## src/rtl/ser_rom_seq.sv

```systemverilog
// Bus-side sequencer for a 93xx serial EEPROM in x8 mode. A CPU read of the serial window is
// stalled while a Microwire READ fetches the byte. The last byte fetched is held in a one-entry cache.
module ser_rom_seq #(
   parameter int unsigned SK_DIV = 2
) (
   input  logic       clk,
   input  logic       rst,
   input  logic       SSER,
   input  logic       BA13,
   input  logic       BA12,
   input  logic [3:0] BA,
   input  logic       BR_W,
   output logic [7:0] SDRD,
   output logic       WAIT,
   output logic       ERR,
   output logic       SCS,
   output logic       SSK,
   output logic       SDI,
   input  logic       SDO
);

   typedef enum logic [2:0] {
      IDLE,
      START,
      CMD,
      DUMMY,
      DATA,
      DONE,
      GAP
   } state_t;

   localparam logic [7:0] DivLast = 8'(SK_DIV - 1);

   state_t     state_q, state_d;
   logic [7:0] divCnt_q, divCnt_d;
   logic       phase_q, phase_d;
   logic [3:0] bitCnt_q, bitCnt_d;
   logic [3:0] areg_q, areg_d;
   logic [7:0] shift_q, shift_d;
   logic       vld_q, vld_d;
   logic [3:0] tag_q, tag_d;
   logic [7:0] dat_q, dat_d;
   logic       err_q, err_d;
   logic       dummyBad_q, dummyBad_d;
   logic       sdoMeta_q, sdoSync_q;

   logic       winRd;
   logic       hit;
   logic       idleHit;
   logic       halfEnd;
   logic       inBit;
   logic [9:0] cmdWord;

   assign winRd   = ~SSER & ~BA13 & BA12 & BR_W;
   assign hit     = vld_q & (tag_q == BA);
   assign idleHit = hit & (state_q == IDLE);
   assign halfEnd = (divCnt_q == DivLast);
   assign inBit   = (state_q == CMD) | (state_q == DUMMY) | (state_q == DATA);
   assign cmdWord = {3'b110, 3'b000, areg_q};

   assign SDRD = (winRd & idleHit) ? dat_q : 8'h00;
   assign WAIT = winRd & ~idleHit;
   assign ERR  = err_q;
   assign SCS  = (state_q == START) | inBit;
   assign SSK  = inBit & phase_q;
   assign SDI  = (state_q == CMD) & cmdWord[4'd9 - bitCnt_q];

   // SDO comes from another device's clock domain relative to our sampling point
   always_ff @(posedge clk or posedge rst) begin
      if (rst) begin
         sdoMeta_q <= 1'b0;
         sdoSync_q <= 1'b0;
      end else begin
         sdoMeta_q <= SDO;
         sdoSync_q <= sdoMeta_q;
      end
   end

   always_ff @(posedge clk or posedge rst) begin
      if (rst) begin
         state_q    <= IDLE;
         divCnt_q   <= 8'd0;
         phase_q    <= 1'b0;
         bitCnt_q   <= 4'd0;
         areg_q     <= 4'd0;
         shift_q    <= 8'd0;
         vld_q      <= 1'b0;
         tag_q      <= 4'd0;
         dat_q      <= 8'd0;
         err_q      <= 1'b0;
         dummyBad_q <= 1'b0;
      end else begin
         state_q    <= state_d;
         divCnt_q   <= divCnt_d;
         phase_q    <= phase_d;
         bitCnt_q   <= bitCnt_d;
         areg_q     <= areg_d;
         shift_q    <= shift_d;
         vld_q      <= vld_d;
         tag_q      <= tag_d;
         dat_q      <= dat_d;
         err_q      <= err_d;
         dummyBad_q <= dummyBad_d;
      end
   end

   always_comb begin
      state_d    = state_q;
      divCnt_d   = divCnt_q;
      phase_d    = phase_q;
      bitCnt_d   = bitCnt_q;
      areg_d     = areg_q;
      shift_d    = shift_q;
      vld_d      = vld_q;
      tag_d      = tag_q;
      dat_d      = dat_q;
      err_d      = err_q;
      dummyBad_d = dummyBad_q;

      case (state_q)
         IDLE: begin
            if (winRd && !hit) begin
               areg_d     = BA;
               dummyBad_d = 1'b0;
               divCnt_d   = 8'd0;
               state_d    = START;
            end
         end

         START: begin
            if (halfEnd) begin
               divCnt_d = 8'd0;
               phase_d  = 1'b0;
               bitCnt_d = 4'd0;
               state_d  = CMD;
            end else begin
               divCnt_d = divCnt_q + 8'd1;
            end
         end

         // Each bit is a low half then a high half; the device output is sampled as SK rises
         CMD, DUMMY, DATA: begin
            if (!halfEnd) begin
               divCnt_d = divCnt_q + 8'd1;
            end else begin
               divCnt_d = 8'd0;
               if (!phase_q) begin
                  phase_d = 1'b1;
                  if (state_q == DUMMY && sdoSync_q) begin
                     dummyBad_d = 1'b1;
                     err_d      = 1'b1;
                  end
                  if (state_q == DATA) begin
                     shift_d = {shift_q[6:0], sdoSync_q};
                  end
               end else begin
                  phase_d = 1'b0;
                  if (state_q == CMD) begin
                     if (bitCnt_q == 4'd9) begin
                        bitCnt_d = 4'd0;
                        state_d  = DUMMY;
                     end else begin
                        bitCnt_d = bitCnt_q + 4'd1;
                     end
                  end else if (state_q == DUMMY) begin
                     bitCnt_d = 4'd0;
                     state_d  = DATA;
                  end else begin
                     if (bitCnt_q == 4'd7) begin
                        state_d = DONE;
                     end else begin
                        bitCnt_d = bitCnt_q + 4'd1;
                     end
                  end
               end
            end
         end

         DONE: begin
            dat_d    = shift_q;
            tag_d    = areg_q;
            vld_d    = ~dummyBad_q;
            divCnt_d = 8'd0;
            state_d  = GAP;
         end

         GAP: begin
            if (halfEnd) begin
               divCnt_d = 8'd0;
               state_d  = IDLE;
            end else begin
               divCnt_d = divCnt_q + 8'd1;
            end
         end

         default: begin
            state_d = IDLE;
         end
      endcase
   end

endmodule

```

## config.mk

```make
export PLATFORM = asap7
export DESIGN_NAME = ser_rom_seq
export DESIGN_NICKNAME = d
export VERILOG_FILES = /design/src/rtl/ser_rom_seq.sv
export SDC_FILE = /design/constraint.sdc
export NUM_CORES = 1
export LEC_CHECK = 0
export CORE_MARGIN = 1.5
export CORE_UTILIZATION = 35
export CORNER = BC
export DETAILED_ROUTE_END_ITERATION = 8
export DONT_BUFFER_PORTS = 1
export HOLD_SLACK_MARGIN = 8.0
export PLACE_DENSITY = 0.62
export SLEW_MARGIN = 10
export SYNTH_ARGS = -nofsm -noshare
export SYNTH_HDL_FRONTEND = slang
export SYNTH_SLANG_ARGS = --single-unit
```

## constraint.sdc

```tcl
# times in ps, capacitances in fF
create_clock -name clk -period 205 [get_ports clk]
set_input_delay 41 -clock clk [delete_from_list [all_inputs] [get_ports clk]]
set_output_delay 41 -clock clk [all_outputs]
set_load 10 [all_outputs]
```

==> results of run 1 <==
==> cell families after synthesis <==
kind of cell,after synthesis
other,1
buffers and inverters,35
flip-flops,45
AO/OA/AOI/OAI,74
AND/OR/NAND/NOR,95
XOR/XNOR,5
==> state kept, by name, summed over array words and instances (netlist names), 3 cells and up <==
signal    count
tag_q         4
areg_q        4
state_q       3
dat_q         8
shift_q       8
divCnt_q      8
bitCnt_q      4
==> cell usage in the layout, fill, tap and decap left out, types with 2 or more instances in the layout <==
cell type    Yosys  final
AO22x1           2      2
OR2x2            2      2
INVx3            0      2
AND4x1           4      4
DFFASRHQNx1     45     45
NAND2x2          1      5
AND5x1           3      2
AND5x2           1      2
OA21x2          22     22
XOR2x2           4      4
NOR2x1          18      9
AOI21x1         26     26
OAI21x1          7      7
NOR2x2           0      9
AND2x4           0      3
AO21x1          10      9
NAND2x1         19     15
AND2x2          23     20
OR3x1           13     12
OR4x1            2      2
AND3x1           5      5
BUFx6f           2     18
BUFx3            1     45
INVx1           23     21
BUFx2            9     16
TIEHIx1          1     45
OR5x1            3      2
OA211x2          4      4
==> metal layers <==
layer  part of all wire (%)  routed length (µm)
M2                       40                 273
M3                       51                 355
M4                      5.5                  38
M5                      3.3                  23
M6                        0                   0
M7                        0                   0
==> critical path, delay by kind of cell, from the launching register on <==
| kind | cells | cell delay (ps) |
|---|---|---|
| and+or+nand+nor | 3 | 61 |
| DFF | 1 | 49 |
| xor gates and xnor gates | 1 | 27 |
| buffers and inverters | 3 | 43 |
==> power by group <==
group / leakage [nW] / switching [mW] / internal, mW
clock: 0.397 / 0.117 / 0.0437
sequential: 4.84 / 0.000935 / 0.206
combinational: 27.0 / 0.0207 / 0.00852
==> how the worst max path moves through the flow <==
stage                  start  endpoint  cells past startpoint
global placement    tag_q[2]   SDRD[1]                      7
floorplan           tag_q[2]   SDRD[0]                      6
finish              tag_q[2]   SDRD[3]                      7
global route        tag_q[0]   SDRD[3]                      7
detailed placement  tag_q[2]   SDRD[1]                      7
CTS                 tag_q[2]   SDRD[3]                      7
==> stage by stage <==
stage               util (%)  total power [mW]  cells
global route           48.25            0.4142    444
global placement       44.51            0.2383    408
finish                 48.25            0.3974    444
CTS                    47.30            0.4000    435
floorplan                  -            0.2357    299
detailed placement     44.51            0.2384    408
==> timing repair <==
action / 4_1_cts / 5_1_grt
resized for setup: 16 / 9
setup buffers: 13 / 7
hold buffers: 7 / 4
endpoints found under the setup margin: 20 / 28
hold endpoints to repair: 5 / 4
pin swaps: 21 / 14
==> layout make-up <==
| type | count | area [µm²] | share of cell area (%) |
|---|---|---|---|
| clock buffers | 5 | 0.3645 | 0.7370 |
| clock inverters | 3 | 0.2479 | 0.5012 |
| repair buffers | 75 | 7.480 | 15.12 |
| well taps | 74 | 2.158 | 4.363 |
| tie cells | 45 | 1.968 | 3.980 |
| inverters | 23 | 1.064 | 2.152 |
| flip-flops and latches | 45 | 17.06 | 34.49 |
| multi-input cells | 174 | 19.11 | 38.65 |
==> impl_metrics.env, run 1 <==
export IMPL_yosysTopAreaCell="DFFASRHQNx1"
export IMPL_netlist_area_leader_share_pct=45.97
export IMPL_ys_flop_type="DFFASRHQNx1"
export IMPL_synth_comb_area_leader="simple AND/OR/NAND/NOR gates"
export IMPL_start_util_pct=36.20
export IMPL_num_nets_final=380
export IMPL_fmax_mhz=3748
export IMPL_setup_violations=18
export IMPL_wire_per_inst_um=1.556
export IMPL_ios=24
export IMPL_r2r_slack_ps=-10
export IMPL_r2r_start="state_q[0]"
export IMPL_setup_tns_ps=-611.6
export IMPL_synthArstFlopShare_pct=100.0
export IMPL_crit_chain="XOR2x2, AND5x2, INVx1, OR3x1, BUFx6f, NOR2x2, BUFx6f"
export IMPL_max_slew_margin_pct=64.47
export IMPL_grt_pass1_vias=2542
export IMPL_fin_crit_ps=266.8
export IMPL_grt_pass1_wl_um=1154
export IMPL_holdWs_ps=11.45
export IMPL_synth_common_cells="DFFASRHQNx1 (45), AOI21x1 (26), AND2x2 (23), INVx1 (23), OA21x2 (22)"
export IMPL_drive_gt1_share_pct=43.51
export IMPL_dp_hpwl_um=513.5
export IMPL_leakage_nw=32.25
export IMPL_vias_per_cell=5.966
export IMPL_run_status="finished, violations left"
export IMPL_fp_row_count=37
export IMPL_synth_compound_area_share_pct=22.24
export IMPL_synth_xor_area_share_pct=2.161
export IMPL_antenna_left=0
export IMPL_synth_area_leaders="DFFASRHQNx1 (46%), AOI21x1 (8.2%), OA21x2 (6.1%)"
export IMPL_gp_congestion=0.5133
export IMPL_stdcell_area_um2=49.46
export IMPL_yosysWarnings=1
export IMPL_synth_seq_area_share_pct=45.97
export IMPL_r2r_end="bitCnt_q[2]"
export IMPL_timing_critical_path_slowest_stage_cell="DFFASRHQNx1"
export IMPL_num_vias=2649
export IMPL_htreeDepth=2
export IMPL_area_growth_pct=33.28
export IMPL_globalRoutem2Util_pct=10.86
export IMPL_synth_distinct_cells=30
export IMPL_worstSetupPathType="reg2out"
export IMPL_placed_area_um2=45.62
export IMPL_setup_slack_ps=-61.83
export IMPL_syn_inst=255
export IMPL_syn_avg_cell_area_um2=0.1455
export IMPL_fin_skew_ps=4.196
export IMPL_finalHoldViolCount=0
export IMPL_endpoint_kind="output pin"
export IMPL_crit_path_max_incr_delay_ps=49
export IMPL_required_ps=164
export IMPL_synth_most_common_cell="DFFASRHQNx1"
export IMPL_diodes=0
export IMPL_die_area_um2=176.8
export IMPL_vdd_drop_max_uv=2918
export IMPL_cts_buffers=5
export IMPL_critPathMaxFanout=8
export IMPL_worstSkewPairLatency_ps=42
export IMPL_cts_tree="built"
export IMPL_numPortBuffers=0
export IMPL_m3_usage_pct=10.06
export IMPL_failed_checks="setup timing"
export IMPL_grt_max_degree=46
export IMPL_core_area_um2=102.5
export IMPL_tightest_slew_ps=113.7
export IMPL_drc=0
export IMPL_wirelength_um=691
export IMPL_clkTransAtPathRegs_ps=32
export IMPL_ys_ff_latch=45
export IMPL_cts_sinks=45
export IMPL_cpMostUsedCell="BUFx6f"
export IMPL_final_period_utilization_pct=130.2
export IMPL_start_kind="flip-flop"
export IMPL_n_fill_cell=541
export IMPL_synthSimpleGateAreaFrac_pct=24.01
export IMPL_die_y_um=13.30
export IMPL_power_density_nw_per_um2=8036
export IMPL_cp_arrival_ps=226
export IMPL_gr_total_overflow=0
export IMPL_cts_root_buf="BUFx2"
export IMPL_top_usage_layer="M2"
export IMPL_first_pass_iters=2
export IMPL_maxCapViolations=0
export IMPL_synth_adder_area_share_pct=0
export IMPL_m4_usage_pct=1.309
export IMPL_first_iter_violations=62
export IMPL_cts_buffer_depth=2
export IMPL_slew_viol_final=0
export IMPL_dieWidth_um=13.30
export IMPL_grt_usage_pct=4.878
export IMPL_synth_area_um2=37.11
export IMPL_reg2regPathDepth=9
export IMPL_rsz0062_at_grt="true"
export IMPL_place_ws_ps=-12.16
export IMPL_hp_class="in2async"
(Power assumes the default switching activity.)
==> inputs of run 2 (changes only) <==
--- a/config.mk
+++ b/config.mk
@@ -8,6 +8,7 @@
 export CORE_MARGIN = 1.5
 export CORE_UTILIZATION = 35
 export CORNER = BC
+export CTS_BUF_LIST = BUFx8_ASAP7_75t_R
 export DETAILED_ROUTE_END_ITERATION = 8
 export DONT_BUFFER_PORTS = 1
 export HOLD_SLACK_MARGIN = 8.0
==> run 2 against run 1 <==
  * The run still ends with setup timing unresolved
  * Flip-flop and latch count unchanged
  * Final cell count down 1.4%
  * Wire length down 0.58%
  * Sequential share of layout area up 0.061 points
  * Core utilization down 0.085 points
  * Critical path depth unchanged
  * Combinational power down 7.5%
  * Highest routed layer unchanged
==> impl_metrics.env, run 2 (synthesis gave the netlist of run 1 again) <==
export IMPL_run_status="finished, violations left"
export IMPL_failed_checks="setup timing"
export IMPL_cp_arrival_ps=218
export IMPL_drc=0
export IMPL_grt_max_degree=46
export IMPL_fp_row_count=37
export IMPL_max_slew_margin_pct=66.20
export IMPL_n_fill_cell=532
export IMPL_timing_critical_path_slowest_stage_cell="DFFASRHQNx1"
export IMPL_hp_class="in2reg"
export IMPL_start_kind="flip-flop"
export IMPL_vdd_drop_max_uv=4338
export IMPL_first_pass_iters=2
export IMPL_tightest_slew_ps=108.1
export IMPL_endpoint_kind="output pin"
export IMPL_multi_input_area_um2=19.03
export IMPL_diodes=0
export IMPL_die_y_um=13.30
export IMPL_stdcell_area_um2=49.37
export IMPL_gr_total_overflow=0
export IMPL_reg_top3="dat_q (8), divCnt_q (8), shift_q (8)"
export IMPL_cpMostUsedCell="BUFx6f"
export IMPL_wl_m3_um=351
export IMPL_layout_common_cells="DFFASRHQNx1 (45), TIEHIx1 (45), BUFx3 (45)"
export IMPL_wl_m2_um=276
export IMPL_leakage_nw=32.07
export IMPL_worstSetupPathType="reg2out"
export IMPL_postLayoutCoreUtil_pct=48.17
export IMPL_required_ps=164
export IMPL_area_growth_pct=33.05
export IMPL_setup_violations=15
export IMPL_crit_path_max_incr_delay_ps=45
export IMPL_cts_buffers=5
export IMPL_drive_gt1_share_pct=41.76
export IMPL_vias_per_cell=5.957
export IMPL_slew_viol_final=0
export IMPL_start_util_pct=36.20
export IMPL_num_vias=2609
export IMPL_setup_slack_ps=-54.15
export IMPL_rsz0062_at_grt="true"
export IMPL_p_total_uw=477.5
export IMPL_grt_pass1_vias=2536
export IMPL_placed_area_um2=45.62
export IMPL_cts_sinks=45
export IMPL_cts_tree="built"
export IMPL_maxCapViolations=0
export IMPL_clkTransAtPathRegs_ps=14
export IMPL_num_nets_final=374
export IMPL_wirelength_um=687
export IMPL_dp_hpwl_um=513.5
export IMPL_power_density_nw_per_um2=9672
export IMPL_htreeDepth=2
export IMPL_critPathMaxFanout=8
export IMPL_crit_chain="XOR2x2, AND5x2, INVx1, OR3x1, BUFx6f, NOR2x2, BUFx6f"
export IMPL_finalHoldViolCount=0
export IMPL_ios=24
export IMPL_gp_congestion=0.5133
export IMPL_seq_area_um2=17.06
export IMPL_cts_buffer_depth=2
export IMPL_final_period_utilization_pct=126.4
export IMPL_dieWidth_um=13.30
export IMPL_fin_crit_ps=259.2
export IMPL_fin_skew_ps=2.590
export IMPL_grt_pass1_wl_um=1145
export IMPL_first_iter_violations=62
export IMPL_worstSkewPairLatency_ps=38
export IMPL_fmax_mhz=3859
export IMPL_antenna_left=0
export IMPL_wire_per_inst_um=1.568
export IMPL_dr_wl_m4_um=37
export IMPL_numPortBuffers=0
export IMPL_grt_usage_pct=4.843
export IMPL_core_area_um2=102.5
export IMPL_cts_root_buf="BUFx8"
export IMPL_die_area_um2=176.8
[run 2: path summary, 6_finish.rpt]
path	depth (start not counted)	end	slack, ps	startpoint
setup reg to reg	7	state_q[1]	-7	tag_q[2]
max in group asynchronous	2	shift_q[7]	157	rst
setup / recovery	7	SDRD[2]	-54	tag_q[2]
hold / removal	2	sdoMeta_q	13	SDO
hold reg to reg	1	sdoSync_q	31	sdoMeta_q
min in group asynchronous	2	shift_q[2]	21	rst
[run 2: power by group]
part / internal [mW] / total [mW] / leakage, nW / switching (mW)
Clock: 0.120 / 0.242 / 0.940 / 0.122
Sequential: 0.208 / 0.209 / 4.84 / 0.000929
Combinational: 0.00694 / 0.0270 / 26.3 / 0.0200
[run 2: final cells by class]
class | instances | share of cell area, %
multi-input combinational | 174 | 38.54
sequential | 45 | 34.55
timing repair buffer | 69 | 14.12
tap | 74 | 4.371
tie | 45 | 3.987
inverter | 23 | 2.156
clock buffer | 5 | 1.772
clock inverter | 3 | 0.5021
[run 2: what timing repair did]
action,CTS,global route
setup buffers,12,5
endpoints found under the setup margin,17,24
endpoints found under the hold margin,5,0
pin swaps,18,18
hold buffers,6,0
gates resized for setup,12,6
[run 2: per-layer routing]
layer | vias up | global-route usage [%] | part of all wire (%)
M1 | 1034 | - | -
M2 | 1471 | 10.76 | 40
M3 | 87 | 9.990 | 51
M4 | 17 | 1.309 | 5.4
M5 | 0 | 1.504 | 3.2
M6 | 0 | 0 | 0
M7 | - | 0 | 0
[run 2: critical path, delay by kind of cell (launching register included)]
family	cells	cell delay (ps)
DFF	1	45
xor gates and xnor gates	1	27
buffers and inverters	3	43
and+or+nand+nor	3	62
[run 2: metrics by stage]
step                      hold WS, ps  worst slack [ps]  setup TNS (ps)  std cells
after floorplan                 30.83            -9.538          -79.10        299
after global placement          31.13            -11.99          -103.3        408
after detailed placement        31.12            -12.16          -111.7        408
after CTS                       13.28            -53.62          -513.5        434
after global routing            12.51            -58.69          -565.3        438
final                           13.33            -54.15          -490.7        438
==> inputs of run 3 (changes only) <==
--- a/config.mk
+++ b/config.mk
@@ -6,13 +6,13 @@
 export NUM_CORES = 1
 export LEC_CHECK = 0
 export CORE_MARGIN = 1.5
-export CORE_UTILIZATION = 35
+export CORE_UTILIZATION = 38
 export CORNER = BC
 export CTS_BUF_LIST = BUFx8_ASAP7_75t_R
 export DETAILED_ROUTE_END_ITERATION = 8
 export DONT_BUFFER_PORTS = 1
 export HOLD_SLACK_MARGIN = 8.0
-export PLACE_DENSITY = 0.62
+export PLACE_DENSITY = 0.66
 export SLEW_MARGIN = 10
 export SYNTH_ARGS = -nofsm -noshare
 export SYNTH_HDL_FRONTEND = slang
==> run 3 against run 2 <==
  * The flow still finishes with violations (setup timing)
  * Non-clock buffer count increased by 3
  * Core utilization increased by 3.9 points
  * Sequential share of layout area decreased by 0.27 points
==> impl_metrics.env, run 3 (synthesis gave the netlist of run 1 again) <==
export IMPL_rsz0062_at_grt="true"
export IMPL_crit_buf_inv=3
export IMPL_endpoint_kind="output pin"
export IMPL_setup_slack_ps=-52.61
export IMPL_setup_tns_ps=-550.9
export IMPL_r2r_slack_ps=-17
export IMPL_cts_buffers=5
export IMPL_crit_path_max_incr_delay_ps=45
export IMPL_layout_common_cells="BUFx3 (46), DFFASRHQNx1 (45), TIEHIx1 (45)"
export IMPL_wire_per_inst_um=1.579
export IMPL_cts_root_buf="BUFx8"
export IMPL_cpMostUsedCell="BUFx6f"
export IMPL_tightest_slew_ps=98.40
export IMPL_required_ps=164
export IMPL_slew_viol_final=0
export IMPL_start_util_pct=38.84
export IMPL_gr_total_overflow=0
export IMPL_worstSetupPathType="reg2out"
export IMPL_numPortBuffers=0
export IMPL_area_growth_pct=34.11
export IMPL_critPathMaxFanout=8
export IMPL_grt_usage_pct=5.260
export IMPL_power_density_nw_per_um2=9908
export IMPL_first_pass_iters=2
export IMPL_core_area_um2=95.53
export IMPL_worst_path_stages=7
export IMPL_cts_tree="built"
export IMPL_worstSkewPairLatency_ps=37
export IMPL_fmax_mhz=3882
export IMPL_dieWidth_um=12.88
export IMPL_dp_hpwl_um=515.8
export IMPL_holdWs_ps=11.06
export IMPL_gp_congestion=0.5372
export IMPL_fp_row_count=36
export IMPL_die_area_um2=165.9
export IMPL_grt_max_degree=32
export IMPL_final_period_utilization_pct=125.7
export IMPL_grt_pass1_vias=2550
export IMPL_placed_area_um2=45.62
export IMPL_r2r_end="state_q[1]"
export IMPL_final_common_cell="BUFx3"
export IMPL_vdd_drop_max_uv=4833
export IMPL_timing_critical_path_slowest_stage_cell="DFFASRHQNx1"
export IMPL_vias_per_cell=5.995
export IMPL_maxCapViolations=0
export IMPL_cts_buffer_depth=2
export IMPL_dr_wl_m4_um=32
export IMPL_grt_pass1_wl_um=1161
export IMPL_leakage_nw=32.81
export IMPL_htreeDepth=2
export IMPL_antenna_left=0
export IMPL_diodes=0
export IMPL_critPathTopFamily="simple AND/OR/NAND/NOR gates"
export IMPL_hp_class="in2async"
export IMPL_fin_skew_ps=2.375
export IMPL_ios=24
export IMPL_setup_violations=22
export IMPL_finalHoldViolCount=0
export IMPL_cts_sinks=45
export IMPL_num_nets_final=377
export IMPL_max_slew_margin_pct=69.25
export IMPL_drive_gt1_share_pct=43.05
export IMPL_start_kind="flip-flop"
export IMPL_num_vias=2632
export IMPL_crit_chain="XOR2x2, AND5x2, INVx1, OR3x1, BUFx6f, NOR2x2, BUFx6f"
export IMPL_wl_m2_um=277
export IMPL_die_y_um=12.88
export IMPL_drc=0
export IMPL_reg2regPathDepth=8
export IMPL_r2r_start="tag_q[2]"
export IMPL_wirelength_um=693
export IMPL_fin_crit_ps=257.6
export IMPL_wl_m3_um=363
export IMPL_failed_checks="setup timing"
export IMPL_place_ws_ps=-12.59
export IMPL_stdcell_area_um2=49.76
export IMPL_reg_top3="dat_q (8), divCnt_q (8), shift_q (8)"
export IMPL_first_iter_violations=89
export IMPL_clkTransAtPathRegs_ps=14
export IMPL_cp_arrival_ps=217
export IMPL_run_status="finished, violations left"
==> run 3: power breakdown <==
group	switching [mW]	internal [mW]	leakage (nW)
registers	0.000962	0.208	4.84
logic	0.0203	0.00739	26.9
clock network	0.118	0.138	1.03
==> run 3: how the worst max path moves through the flow <==
stage	from	end	slack, ps
after floorplan	tag_q[2]	SDRD[0]	-10
after global placement	tag_q[2]	SDRD[1]	-12
after detailed placement	tag_q[2]	SDRD[1]	-13
after CTS	tag_q[2]	SDRD[0]	-53
after global routing	tag_q[2]	SDRD[1]	-57
final	tag_q[2]	SDRD[2]	-53
==> run 3: per-layer routing <==
layer	vias to the layer above	global-route usage (%)	share of wire (%)
M6	0	0	0
M3	94	11.34	52
M5	0	1.460	2.6
M2	1481	11.26	40
M4	17	1.347	4.6
M1	1040	-	-
M7	-	0	0
==> run 3: stage by stage <==
step                power, mW  std cells  utilization, %
CTS                    0.4958        433           51.36
global route           0.5077        439           52.09
global placement       0.2387        406           47.76
finish                 0.4930        439           52.09
floorplan              0.2357        299               -
detailed placement     0.2389        406           47.76
==> run 3: what timing repair did <==
item                                   CTS  global route
pin swaps                               19            14
gates resized for setup                 17            11
hold buffers                             6             0
endpoints found under the hold margin    5             0
setup endpoints to repair               15            30
setup buffers                           13             8
gates cloned                             0             0
==> run 3: area by class of cell <==
class | instances | area (µm²)
tie | 45 | 1.968
inverter | 23 | 1.094
fill | 500 | 45.77
clock inverter | 2 | 0.1604
multi-input combinational | 174 | 19.01
sequential | 45 | 17.06
tap | 72 | 2.100
clock buffer | 6 | 1.050
timing repair buffer | 72 | 7.319
